File: src/rtl/adc_spi_pkg.sv
// adc_spi_pkg: shared FSM state encoding and frame constants for the ADC SPI reader
package adc_spi_pkg;
    localparam int CONV_BITS = 16;
    localparam int DATA_BITS = 12;
    localparam int LEAD_BITS = 4;

    typedef enum logic [1:0] {IDLE, CS_SETUP, SHIFT, QUIET} adc_state_e;

    function automatic logic lead_err(input logic [CONV_BITS-1:0] frame);
        return |frame[CONV_BITS-1 -: LEAD_BITS];
    endfunction
endpackage

File: src/rtl/adc_spi_clkgen.sv
// adc_spi_clkgen: SCLK generator, idle high, low-then-high halves of CLK_DIV cycles
module adc_spi_clkgen #(
    parameter int CLK_DIV = 4
) (
    input  logic clk_i,
    input  logic reset_n_i,
    input  logic en,
    output logic sclk,
    output logic rise
);
    localparam logic [7:0] RELOAD = 8'(CLK_DIV - 1);

    logic [7:0] cnt_q;

    // asserted in the cycle whose closing edge takes sclk from low to high
    assign rise = en && cnt_q == '0 && !sclk;

    always_ff @(posedge clk_i or negedge reset_n_i) begin
        if (!reset_n_i) begin
            cnt_q <= '0;
            sclk  <= 1'b1;
        end else if (!en) begin
            cnt_q <= '0;
            sclk  <= 1'b1;
        end else if (cnt_q == '0) begin
            cnt_q <= RELOAD;
            sclk  <= !sclk;
        end else begin
            cnt_q <= cnt_q - 8'd1;
        end
    end
endmodule

File: src/rtl/adc_spi_reader.sv
// adc_spi_reader: SPI master reading 16-bit ADC frames and returning the low 12 bits.
// Define ADC_SPI_LEADZERO_CHECK_EN to flag frames whose four leading bits are non-zero.
module adc_spi_reader
    import adc_spi_pkg::*;
#(
    parameter int CLK_DIV      = 4,
    parameter int QUIET_CYCLES = 4
) (
    input  logic                 clk_i,
    input  logic                 reset_n_i,
    input  logic                 adc_data_req_i,
    output logic                 adc_data_rdy_o,
    output logic [DATA_BITS-1:0] adc_data_o,
    output logic                 adc_data_err_o,
    output logic                 busy_o,
    output logic                 spi_cs_n_o,
    output logic                 spi_sclk_o,
    input  logic                 spi_miso_i
);
    localparam int CNT_W = 14;
    localparam logic [CNT_W-1:0] SETUP_LAST = CNT_W'(CLK_DIV - 1);
    localparam logic [CNT_W-1:0] SHIFT_LAST = CNT_W'(2 * CONV_BITS * CLK_DIV - 1);
    localparam logic [CNT_W-1:0] QUIET_LAST = CNT_W'(QUIET_CYCLES - 1);
    // Without the lead-zero check only the data bits of the frame need keeping.
`ifdef ADC_SPI_LEADZERO_CHECK_EN
    localparam int FRAME_W = CONV_BITS;
`else
    localparam int FRAME_W = DATA_BITS;
`endif

    adc_state_e           state_q, state_d;
    logic [CNT_W-1:0]     cnt_q;
    logic [FRAME_W-1:0]   frame_q;
    logic [DATA_BITS-1:0] data_q;
    logic                 cs_n_q, rdy_q, conv_done, shift_en, sclk_rise;

    always_ff @(posedge clk_i or negedge reset_n_i) begin
        if (!reset_n_i) state_q <= IDLE;
        else            state_q <= state_d;
    end

    always_comb begin
        state_d = state_q;
        case (state_q)
            IDLE:     if (adc_data_req_i) state_d = CS_SETUP;
            CS_SETUP: if (cnt_q == SETUP_LAST) state_d = SHIFT;
            SHIFT:    if (cnt_q == SHIFT_LAST) state_d = QUIET;
            QUIET:    if (cnt_q == QUIET_LAST) state_d = adc_data_req_i ? CS_SETUP : IDLE;
            default:  state_d = IDLE;
        endcase
        conv_done = state_q == SHIFT && state_d == QUIET;
        shift_en  = state_d == SHIFT;
    end

    adc_spi_clkgen #(.CLK_DIV(CLK_DIV)) u_clkgen (
        .clk_i     (clk_i),
        .reset_n_i (reset_n_i),
        .en        (shift_en),
        .sclk      (spi_sclk_o),
        .rise      (sclk_rise)
    );

    always_ff @(posedge clk_i or negedge reset_n_i) begin
        if (!reset_n_i) begin
            cnt_q   <= '0;
            cs_n_q  <= 1'b1;
            rdy_q   <= 1'b0;
            frame_q <= '0;
            data_q  <= '0;
        end else begin
            cnt_q  <= (state_d != state_q) ? '0 : cnt_q + CNT_W'(1);
            cs_n_q <= !(state_d == CS_SETUP || state_d == SHIFT);
            rdy_q  <= conv_done;
            if (sclk_rise) frame_q <= {frame_q[FRAME_W-2:0], spi_miso_i};
            if (conv_done) data_q  <= frame_q[DATA_BITS-1:0];
        end
    end

`ifdef ADC_SPI_LEADZERO_CHECK_EN
    logic err_q;

    always_ff @(posedge clk_i or negedge reset_n_i) begin
        if (!reset_n_i)     err_q <= 1'b0;
        else if (conv_done) err_q <= lead_err(frame_q);
    end

    assign adc_data_err_o = err_q;
`else
    assign adc_data_err_o = 1'b0;
`endif

    assign adc_data_rdy_o = rdy_q;
    assign adc_data_o     = data_q;
    assign spi_cs_n_o     = cs_n_q;
    assign busy_o         = state_q != IDLE;
endmodule

File: config.mk
export PLATFORM = ihp-sg13g2
export DESIGN_NAME = adc_spi_reader
export DESIGN_NICKNAME = d
export VERILOG_FILES = /design/src/rtl/adc_spi_pkg.sv /design/src/rtl/adc_spi_clkgen.sv /design/src/rtl/adc_spi_reader.sv
export SDC_FILE = /design/constraint.sdc
export NUM_CORES = 1
export LEC_CHECK = 0
export BUFFER_PORTS_ARGS = -buffer_cell sg13g2_buf_4
export CORE_MARGIN = 20
export CORE_UTILIZATION = 36
export DETAILED_ROUTE_END_ITERATION = 8
export GPL_TIMING_DRIVEN = 1
export MAX_ROUTING_LAYER = Metal4
export PLACE_DENSITY = 0.56
export SKIP_LAST_GASP = 1
export SYNTH_ARGS = -nofsm -noshare
export SYNTH_HDL_FRONTEND = slang
export SYNTH_SLANG_ARGS = --single-unit
File: constraint.sdc
create_clock -name clk_i -period 3.82 [get_ports clk_i]
set_input_delay 0.764 -clock clk_i [delete_from_list [all_inputs] [get_ports clk_i]]
set_output_delay 0.764 -clock clk_i [all_outputs]
set_load 0.005 [all_outputs]
==> out/results.ini, run 1 <==
[clocking]
post_cts_resized = 0
cts_tree = done
clock_latency_ps = 230
numCtsBuffers = 9
root_buffer = buf_4
cts-htree-levels = 3
path_clk_slew_ps = 50
clockBufferDepth = 2
cts.sinks = 51
cts_post_setup_buffers_inserted = 0
cts.hold.buffers_added = 0

[route]
wl_um = 5320
drcViolationCount = 0
drt_iter0_markers = 68
dr_wl_metal3_um = 2420
num_vias = 1280
drt-metal2-wl_um = 2800
ant_nets = 0
top_layer = Metal4
wl_metal4_um = 95
firstDrtPassIters = 4
wl_per_cell_um = 24.5
vias_per_cell = 5.90

[floorplanning]
fp.dieArea_um2 = 21200
floorplan.initialDensity_pct = 37.3
io_pins = 21
die_y_um = 145
nWellTaps = 0
rows = 27
dieWidth_um = 145
core_area_um2 = 10700

[timing]
hold_viol = 0
max_slew_margin_pct = 86.3
slew_viol_final = 0
setup_tns_ps = 0
fin_crit_ps = 1740
rsz0062_at_grt = false
clock_skew_ps = 4.83
max_freq_mhz = 576
setup_viol = 0
drv_fanout = 0
fin_crit_sh_pct = 45.4
worst_slew_pin_slew_ps = 344

[global_route]
grt_max_degree = 9
grt_pass1_wl_um = 8860
grtUsageTotal_pct = 5.29
antenna_found_initial = 0
grt_pass1_vias = 1396
grt_overflow = 0

[worst_setup_path]
reg2reg_slack_ps = 2120
crit_required_ps = 3930
startpoint_type = input port
end_kind = flop
crit_arrival_ps = 1850
path_class = input port to flop
cp_max_fo = 8

[min_path]
hold_class = flop to flop

[logic_synthesis]
synth_nets = 183
synthTopCellsByArea = dfrbpq_1, mux2_1, nor2_1
seq_area_frac_synth_pct = 62.4
postSynthAreaPerCell_um2 = 22.4
ys_warn_count = 1
synth_area_um2 = 4000
yosysTopAreaCellShare_pct = 62.4
syn_inst = 179
synth_top_area_cell = dfrbpq_1
ys_ff_latch = 51
yosysUniqueCellTypes = 29

[finish]
final.fill_count = 643
fin_area_um2 = 4450
fin_nets = 218
diodes = 0
multiInputGateArea_um2 = 1400
final_util_pct = 41.5
area_delta_synth_final_pct = 11.3
seqCellArea_um2 = 2500
layout-drive-gt1-share_pct = 16.1

[place]
dp_hpwl_um = 4120
gp_congestion = 0.606
io_buffer_count = 19
placed_area_um2 = 4300

[outcome]
status = finished, final reports clean

[power]
power_leakage_uw = 0.413
p_per_area_nw_per_um2 = 207
irDropWorstVdd_mv = 1.08

[flow_run]
maxCapViolations = 0

critical path: stages:
cell	delay, ps
buf_4	60
inv_1	40
or2_2	90
o21ai_1	130
nor4_2	310
buf_1	260
mux2_1	200
layer usage:
layer / up-vias / GRT usage, %
Metal5: - / -
Metal3: 15 / 6.03
Metal4: 0 / 0
Metal1: 718 / -
Metal2: 547 / 9.60
metrics by stage:
stage                     cells  power [µW]  hold slack, ps  worst slack [ps]
after global placement      203         733             282              1870
after CTS                   217         935             304              2070
final                       217         923             303              2080
after detailed placement    203         733             289              1820
after floorplan             179         724             272              2180
after global routing        217         954             322              1980
kinds of logic after synthesis:
| logic type | count (synthesis) | synth area share (%) |
|---|---|---|
| AO/OA/AOI/OAI | 8 | 2.13 |
| AND/OR/NAND/NOR | 64 | 15.1 |
| buffers and inverters | 12 | 2.31 |
| XOR/XNOR | 19 | 6.89 |
| flip-flops | 51 | 62.4 |
| multiplexers | 24 | 10.9 |
| other | 1 | 0.181 |
layout make-up:
class / count / area share (%)
Sequential cell: 51 / 56.1
Clock buffer: 9 / 2.93
Multi-Input combinational cell: 115 / 31.5
Timing Repair Buffer: 29 / 7.82
Clock inverter: 5 / 0.611
Tie cell: 1 / 0.163
Inverter: 7 / 0.855
sequential cells by signal (all words and copies together), names as in the netlist:
register	count
adc_data_o	12
u_clkgen.cnt_q	8
cnt_q	14
adc_data_rdy_o	1
frame_q	12
spi_cs_n_o	1
u_clkgen.sclk	1
state_q	2
cells in the final DEF (no fill, tap or decap):
master | synthesis | final
a21oi_2 | 1 | 1
buf_4 | 0 | 28
xnor2_1 | 7 | 7
buf_1 | 3 | 10
or4_1 | 3 | 3
nand4_1 | 3 | 3
nor2b_1 | 3 | 3
or3_1 | 2 | 2
nor2_1 | 24 | 24
nor3_1 | 3 | 3
nand3_1 | 6 | 6
mux2_1 | 23 | 23
dfrbpq_1 | 51 | 51
mux2_2 | 1 | 1
a21o_1 | 2 | 2
nand2b_1 | 4 | 4
o21ai_1 | 4 | 4
nor4_2 | 3 | 3
nand2_1 | 5 | 5
nor4_1 | 2 | 2
or2_1 | 3 | 3
inv_1 | 7 | 12
xor2_1 | 12 | 12
a21oi_1 | 1 | 1
nand3b_1 | 1 | 1
or2_2 | 1 | 1
nand2_2 | 1 | 1
tielo | 1 | 1
final timing paths:
check | start | endpoint | cells past startpoint
setup reg to reg | cnt_q[9] | frame_q[2] | 6
hold / removal | u_clkgen.cnt_q[7] | u_clkgen.cnt_q[7] | 2
hold reg to reg | u_clkgen.cnt_q[7] | u_clkgen.cnt_q[7] | 2
min in group asynchronous | reset_n_i | spi_cs_n_o | 1
setup / recovery | adc_data_req_i | frame_q[2] | 7
max in group asynchronous | reset_n_i | adc_data_o[4] | 4
where the power goes:
| group | total (µW) | internal [µW] | switching (µW) |
|---|---|---|---|
| clock network | 200 | 90.6 | 109 |
| registers | 712 | 711 | 1.56 |
| logic | 11.4 | 4.02 | 7.35 |
cells in the mapped netlist:
cell type and number:
dfrbpq_1 51, or2_2 1, nand3b_1 1, buf_1 3
a21o_1 2, nand2_2 1, nor4_1 2, or3_1 2
mux2_2 1, nand2_1 5, a21oi_1 1, inv_1 7
tielo 1, nor2b_1 3, a21oi_2 1, mux2_1 23
nor2_1 24, xor2_1 12, nand4_1 3, nand2b_1 4
buf_8 1, or2_1 3, buf_2 1, or4_1 3
o21ai_1 4, xnor2_1 7, nand3_1 6, nor3_1 3
nor4_2 3
No activity file was read; power rests on OpenSTA's default activity.
==> run 2: changes to the inputs <==
--- a/config.mk
+++ b/config.mk
@@ -11,7 +11,7 @@
 export DETAILED_ROUTE_END_ITERATION = 8
 export GPL_TIMING_DRIVEN = 1
 export MAX_ROUTING_LAYER = Metal4
-export PLACE_DENSITY = 0.56
+export PLACE_DENSITY = 0.58
 export SKIP_LAST_GASP = 1
 export SYNTH_ARGS = -nofsm -noshare
 export SYNTH_HDL_FRONTEND = slang
==> constraint.sdc (replaced) <==
create_clock -name clk_i -period 1.49 [get_ports clk_i]
set_input_delay 0.298 -clock clk_i [delete_from_list [all_inputs] [get_ports clk_i]]
set_output_delay 0.298 -clock clk_i [all_outputs]
set_load 0.005 [all_outputs]
==> run 2 against run 1 <==
Against the previous run:
- worst setup slack got worse by 2000 ps
- die area unchanged
- routed wire length decreased by 0.77%
- cell count increased by 4.1%
- critical path type is now flop to flop
- non-clock buffer count increased by 9
- register-to-register slack got worse by 2000 ps
- clock power increased to 2.6 times the previous value
- sequential power increased to 2.6 times the previous value
- clock skew about the same
==> out/results.ini, run 2 (synthesized netlist as in run 1, its figures left out) <==
[worst_setup_path]
crit_arrival_ps = 1500  ; was 1850 ps
crit_top_cell = nor4_2
path_class = flop to flop  ; was input port to flop
path_cells = or4_1 -> nor4_2 -> a21oi_2 -> nor4_2 -> buf_4 -> mux2_1  ; was buf_4 -> inv_1 -> or2_2 -> o21ai_1 -> nor4_2 -> buf_1 -> mux2_1
reg2reg_depth = 6  ; unchanged
crit_slowest_cell = or4_1  ; was nor4_2
crit_family = simple AND/OR/NAND/NOR gates  ; unchanged
reg2reg_slack_ps = 110  ; was 2120 ps
end_kind = flop  ; unchanged
crit_required_ps = 1610  ; was 3930 ps
cp_num_buf_inv = 1  ; was 3
cp_max_fo = 8  ; unchanged
cpPeakStageDelay_ps = 250  ; was 310 ps
rr_startpoint = cnt_q[9]  ; unchanged
startpoint_type = flop  ; was input port
r2r-end = frame_q[6]  ; was frame_q[2]

[timing]
hold_viol = 0  ; unchanged
drv_fanout = 0  ; unchanged
worst_slew_pin_slew_ps = 337  ; was 344 ps
max_freq_mhz = 726
slew_viol_final = 0  ; unchanged
fin_crit_sh_pct = 92.4
fin_crit_ps = 1380
max_slew_margin_pct = 86.6  ; was 86.3%
setup_tns_ps = 0  ; unchanged
setup_viol = 0  ; unchanged
clock_skew_ps = 4.56  ; was 4.83 ps
rsz0062_at_grt = false  ; unchanged

[finish]
fin_nets = 227  ; was 218
layout-drive-gt1-share_pct = 16.4  ; was 16.1%
largest_reg_flops = 14  ; unchanged
top_register = cnt_q  ; unchanged
area_delta_synth_final_pct = 13.1  ; was 11.3%
final_common_cell = dfrbpq_1  ; unchanged
layout_common_cells = dfrbpq_1, buf_4, nor2_1, mux2_1, buf_1  ; was dfrbpq_1, buf_4, nor2_1, mux2_1
diodes = 0  ; unchanged

[global_route]
grt_max_degree = 9  ; unchanged
grt_pass1_vias = 1518  ; was 1,396
grt_pass1_wl_um = 8850  ; was 8860 µm
grt_overflow = 0  ; unchanged
grtUsageTotal_pct = 5.22  ; was 5.29%
antenna_found_initial = 0  ; unchanged

[route]
wl_per_cell_um = 23.3  ; was 24.5 µm
firstDrtPassIters = 4  ; unchanged
ant_nets = 0  ; unchanged
num_vias = 1308  ; was 1,280
drcViolationCount = 0  ; unchanged
drt_iter0_markers = 49  ; was 68
vias_per_cell = 5.79  ; was 5.90
wl_um = 5280  ; was 5320 µm

[clocking]
clock_latency_ps = 240  ; was 230 ps
cts_tree = done  ; unchanged
cts.sinks = 51  ; unchanged
path_clk_slew_ps = 50  ; about the same
root_buffer = buf_4  ; unchanged
post_cts_resized = 0  ; unchanged
cts_post_setup_buffers_inserted = 0  ; unchanged
cts-htree-levels = 3  ; unchanged
cts.hold.buffers_added = 0  ; unchanged
clockBufferDepth = 2  ; unchanged
numCtsBuffers = 9  ; unchanged

[outcome]
status = finished, final reports clean  ; unchanged

[floorplanning]
io_pins = 21  ; unchanged
dieWidth_um = 145  ; unchanged
rows = 27  ; unchanged
die_y_um = 145  ; unchanged
fp.dieArea_um2 = 21200  ; unchanged
nWellTaps = 0  ; unchanged
floorplan.initialDensity_pct = 37.3  ; unchanged
core_area_um2 = 10700  ; unchanged

[min_path]
hold_class = input port to flop  ; was flop to flop
min_to = frame_q[0]  ; was u_clkgen.cnt_q[7]
whs_path_depth = 2  ; unchanged
holdCritStartpoint = spi_miso_i  ; was u_clkgen.cnt_q[7]

[place]
io_buffer_count = 19  ; unchanged
dp_hpwl_um = 3940  ; was 4120 µm
gp_congestion = 0.591  ; was 0.606

[power]
p_per_area_nw_per_um2 = 525  ; was 207 nW/µm²
power_leakage_uw = 0.408  ; was 0.413 µW
irDropWorstVdd_mv = 3.61  ; was 1.08 mV
finalPower_uw = 2380  ; was 923 µW

[flow_run]
maxCapViolations = 0  ; unchanged

[run 2: cell types whose count changed in the layout (fill, tap and decap cells not counted), sizes merged]
cell / previous run / this run
buf: 38 / 47
[run 2: per-stage QoR]
step	util, %	area, µm²	std cells	hold WS, ps	setup slack [ps]
after detailed placement	40.7	4370	212	291	91.3
after floorplan	-	4000	179	272	137
after global routing	42.2	4530	226	227	14.9
final	42.2	4530	226	253	113
after CTS	42.2	4520	226	243	76.3
after global placement	40.7	4370	212	284	127
[run 2: power breakdown]
group | internal (µW) | total (µW) | switching (µW)
Clock | 232 | 524 | 291
Sequential | 1820 | 1830 | 3.97
Combinational | 11.0 | 30.3 | 19.3
[run 2: how the worst max path moves through the flow]
stage	start	end	slack (ps)	depth (start not counted)
final	cnt_q[9]	frame_q[6]	110	6
after global placement	cnt_q[9]	frame_q[6]	130	6
after detailed placement	cnt_q[9]	frame_q[9]	90	6
after global routing	cnt_q[9]	frame_q[4]	10	6
after CTS	cnt_q[9]	frame_q[6]	80	6
after floorplan	cnt_q[9]	frame_q[10]	140	6
[run 2: per-layer routing]
metal / up-vias / part of all wire, % / wire [µm] / GRT usage [%]
Metal5: - / 0 / 0 / -
Metal4: 0 / 0 / 0 / 0
Metal3: 0 / 49 / 2570 / 6.71
Metal2: 572 / 51 / 2710 / 8.45
Metal1: 736 / - / - / -
[run 2: worst reg2reg max path, delay by kind of cell, from the launching register on]
family | cells | stage delay (ps)
mux | 1 | 160
compound gates | 1 | 90
buf+inv | 1 | 180
simple gates | 3 | 620
flops | 1 | 210
[run 2: area by class of cell]
class / instances / area (µm²)
Clock inverter: 5 / 27.2
Tie cell: 1 / 7.26
Fill cell: 646 / 6200
Timing Repair Buffer: 38 / 423
Multi-Input combinational cell: 115 / 1400
Sequential cell: 51 / 2500
Clock buffer: 9 / 131
Inverter: 7 / 38.1
==> run 3: changes to the inputs <==
--- a/config.mk
+++ b/config.mk
@@ -10,7 +10,6 @@
 export CORE_UTILIZATION = 36
 export DETAILED_ROUTE_END_ITERATION = 8
 export GPL_TIMING_DRIVEN = 1
-export MAX_ROUTING_LAYER = Metal4
 export PLACE_DENSITY = 0.58
 export SKIP_LAST_GASP = 1
 export SYNTH_ARGS = -nofsm -noshare
==> run 3 against run 2 <==
Against the previous run:
- clock skew fell by 1.0 ps
- combinational power barely moved
- sequential cell count unchanged
- clock power fell by 0.8%
- sequential power is essentially flat
- hold slack gained 4.0 ps
- first-iteration DRC count increased by 10%
==> out/results.ini, run 3 (synthesized netlist as in run 1, its figures left out) <==
[route]
ant_nets = 0  ; unchanged
wl_per_cell_um = 23.3  ; about the same
drt_iter0_markers = 54  ; was 49
num_vias = 1310  ; was 1,308
vias_per_cell = 5.80  ; was 5.79
wl_um = 5260  ; was 5280 µm
drcViolationCount = 0  ; unchanged
firstDrtPassIters = 3  ; was 4

[worst_setup_path]
end_kind = flop  ; unchanged
crit_top_cell = nor4_2  ; unchanged
cp_max_fo = 8  ; unchanged
reg2reg_slack_ps = 110  ; about the same
startpoint_type = flop  ; unchanged
crit_slowest_cell = or4_1  ; unchanged
cpPeakStageDelay_ps = 250  ; about the same
crit_required_ps = 1610  ; about the same
path_class = flop to flop  ; unchanged
path_cells = or4_1 -> nor4_2 -> a21oi_2 -> nor4_2 -> buf_4 -> mux2_1  ; unchanged
crit_arrival_ps = 1500  ; about the same
crit_start = cnt_q[9]  ; unchanged
rr_startpoint = cnt_q[9]  ; unchanged

[clocking]
cts.hold.buffers_added = 0  ; unchanged
cts-htree-levels = 3  ; unchanged
path_clk_slew_ps = 50  ; about the same
numCtsBuffers = 9  ; unchanged
root_buffer = buf_4  ; unchanged
cts_tree = done  ; unchanged
cts.sinks = 51  ; unchanged
clock_latency_ps = 230  ; was 240 ps
clockBufferDepth = 2  ; unchanged
cts_post_setup_buffers_inserted = 0  ; unchanged

[timing]
clock_skew_ps = 3.55  ; was 4.56 ps
fin_crit_ps = 1380  ; about the same
slew_viol_final = 0  ; unchanged
hold_viol = 0  ; unchanged
setup_viol = 0  ; unchanged
whs_ps = 257  ; was 253 ps
drv_fanout = 0  ; unchanged
max_freq_mhz = 724  ; was 726 MHz
fin_crit_sh_pct = 92.7  ; was 92.4%
rsz0062_at_grt = false  ; unchanged
worst_slew_pin_slew_ps = 346  ; was 337 ps
max_slew_margin_pct = 86.2  ; was 86.6%
setup_tns_ps = 0  ; unchanged

[floorplanning]
rows = 27  ; unchanged
fp.dieArea_um2 = 21200  ; unchanged
core_area_um2 = 10700  ; unchanged
io_pins = 21  ; unchanged
floorplan.initialDensity_pct = 37.3  ; unchanged
die_y_um = 145  ; unchanged
dieWidth_um = 145  ; unchanged
nWellTaps = 0  ; unchanged

[global_route]
grtUsageTotal_pct = 3.74  ; was 5.22%
antenna_found_initial = 0  ; unchanged
grt_overflow = 0  ; unchanged
grt_max_degree = 9  ; unchanged
grt_pass1_vias = 1518  ; unchanged
grt_pass1_wl_um = 8830  ; was 8850 µm

[flow_run]
maxCapViolations = 0  ; unchanged

[place]
gp_congestion = 0.481  ; was 0.591
io_buffer_count = 19  ; unchanged
dp_hpwl_um = 3940  ; unchanged

[finish]
fin_nets = 227  ; unchanged
area_delta_synth_final_pct = 13.1  ; unchanged
largest_reg_flops = 14  ; unchanged
diodes = 0  ; unchanged
layout_common_cells = dfrbpq_1, buf_4, nor2_1, mux2_1, buf_1  ; unchanged
final_common_cell = dfrbpq_1  ; unchanged
layout-drive-gt1-share_pct = 16.4  ; unchanged
top_register = cnt_q  ; unchanged
final.fill_count = 646  ; unchanged

[power]
irDropWorstVdd_mv = 3.63  ; was 3.61 mV
p_per_area_nw_per_um2 = 525  ; about the same
power_leakage_uw = 0.408  ; unchanged

[outcome]
status = finished, final reports clean  ; unchanged

[min_path]
hold_class = input port to asynchronous set/reset pin  ; was input port to flop

[run 3: cell counts in the layout (fill, tap and decap cells not counted)]
Identical to the previous run, type by type.
[run 3: timing repair]
| action | CTS | global route |
|---|---|---|
| gates resized for setup | 0 | 1 |
| endpoints found under the hold margin | 0 | 0 |
| endpoints found under the setup margin | 0 | 2 |
[run 3: final timing paths]
| kind | depth (start not counted) | to |
|---|---|---|
| worst max-delay path | 6 | frame_q[6] |
| worst min-delay path | 1 | spi_cs_n_o |
| min in group clk_i | 2 | frame_q[0] |
| max in group asynchronous | 3 | adc_data_o[5] |
| worst min register to register | 2 | u_clkgen.cnt_q[7] |
| worst max register to register | 6 | frame_q[6] |
[run 3: cell type report]
type	count	area, µm²	share of cell area (%)
clock buffers	9	131	2.88
clock inverters	5	27.2	0.601
inverters	7	38.1	0.841
multi-input cells	115	1400	31.0
flip-flops and latches	51	2500	55.2
tie cells	1	7.26	0.160
repair buffers	38	423	9.33
[run 3: report_power, final]
group	internal, µW	switching [µW]	total [µW]
logic	11.0	19.1	30.1
clock network	233	287	520
registers	1820	3.89	1830
total	2070	310	2380
[run 3: metrics by stage]
step	setup WS [ps]	util [%]	instances	total power, µW	area, µm²
floorplan	137	-	179	1850	4000
global placement	127	40.7	212	1880	4370
detailed placement	91.3	40.7	212	1880	4370
CTS	76.3	42.2	226	2400	4520
global route	15.3	42.2	226	2460	4530
finish	109	42.2	226	2380	4530
[run 3: critical path, delay by kind of cell (launching register included)]
family / cells / cell delay, ps
compound gates: 1 / 90
buf+inv: 1 / 180
flops: 1 / 210
mux: 1 / 160
simple gates: 3 / 620
[run 3: layer usage]
layer	routed length (µm)	up-vias	GRT usage, %
Metal1	-	736	-
Metal2	2650	574	8.15
Metal3	2610	0	6.91
Metal4	0	0	0
Metal5	0	-	0
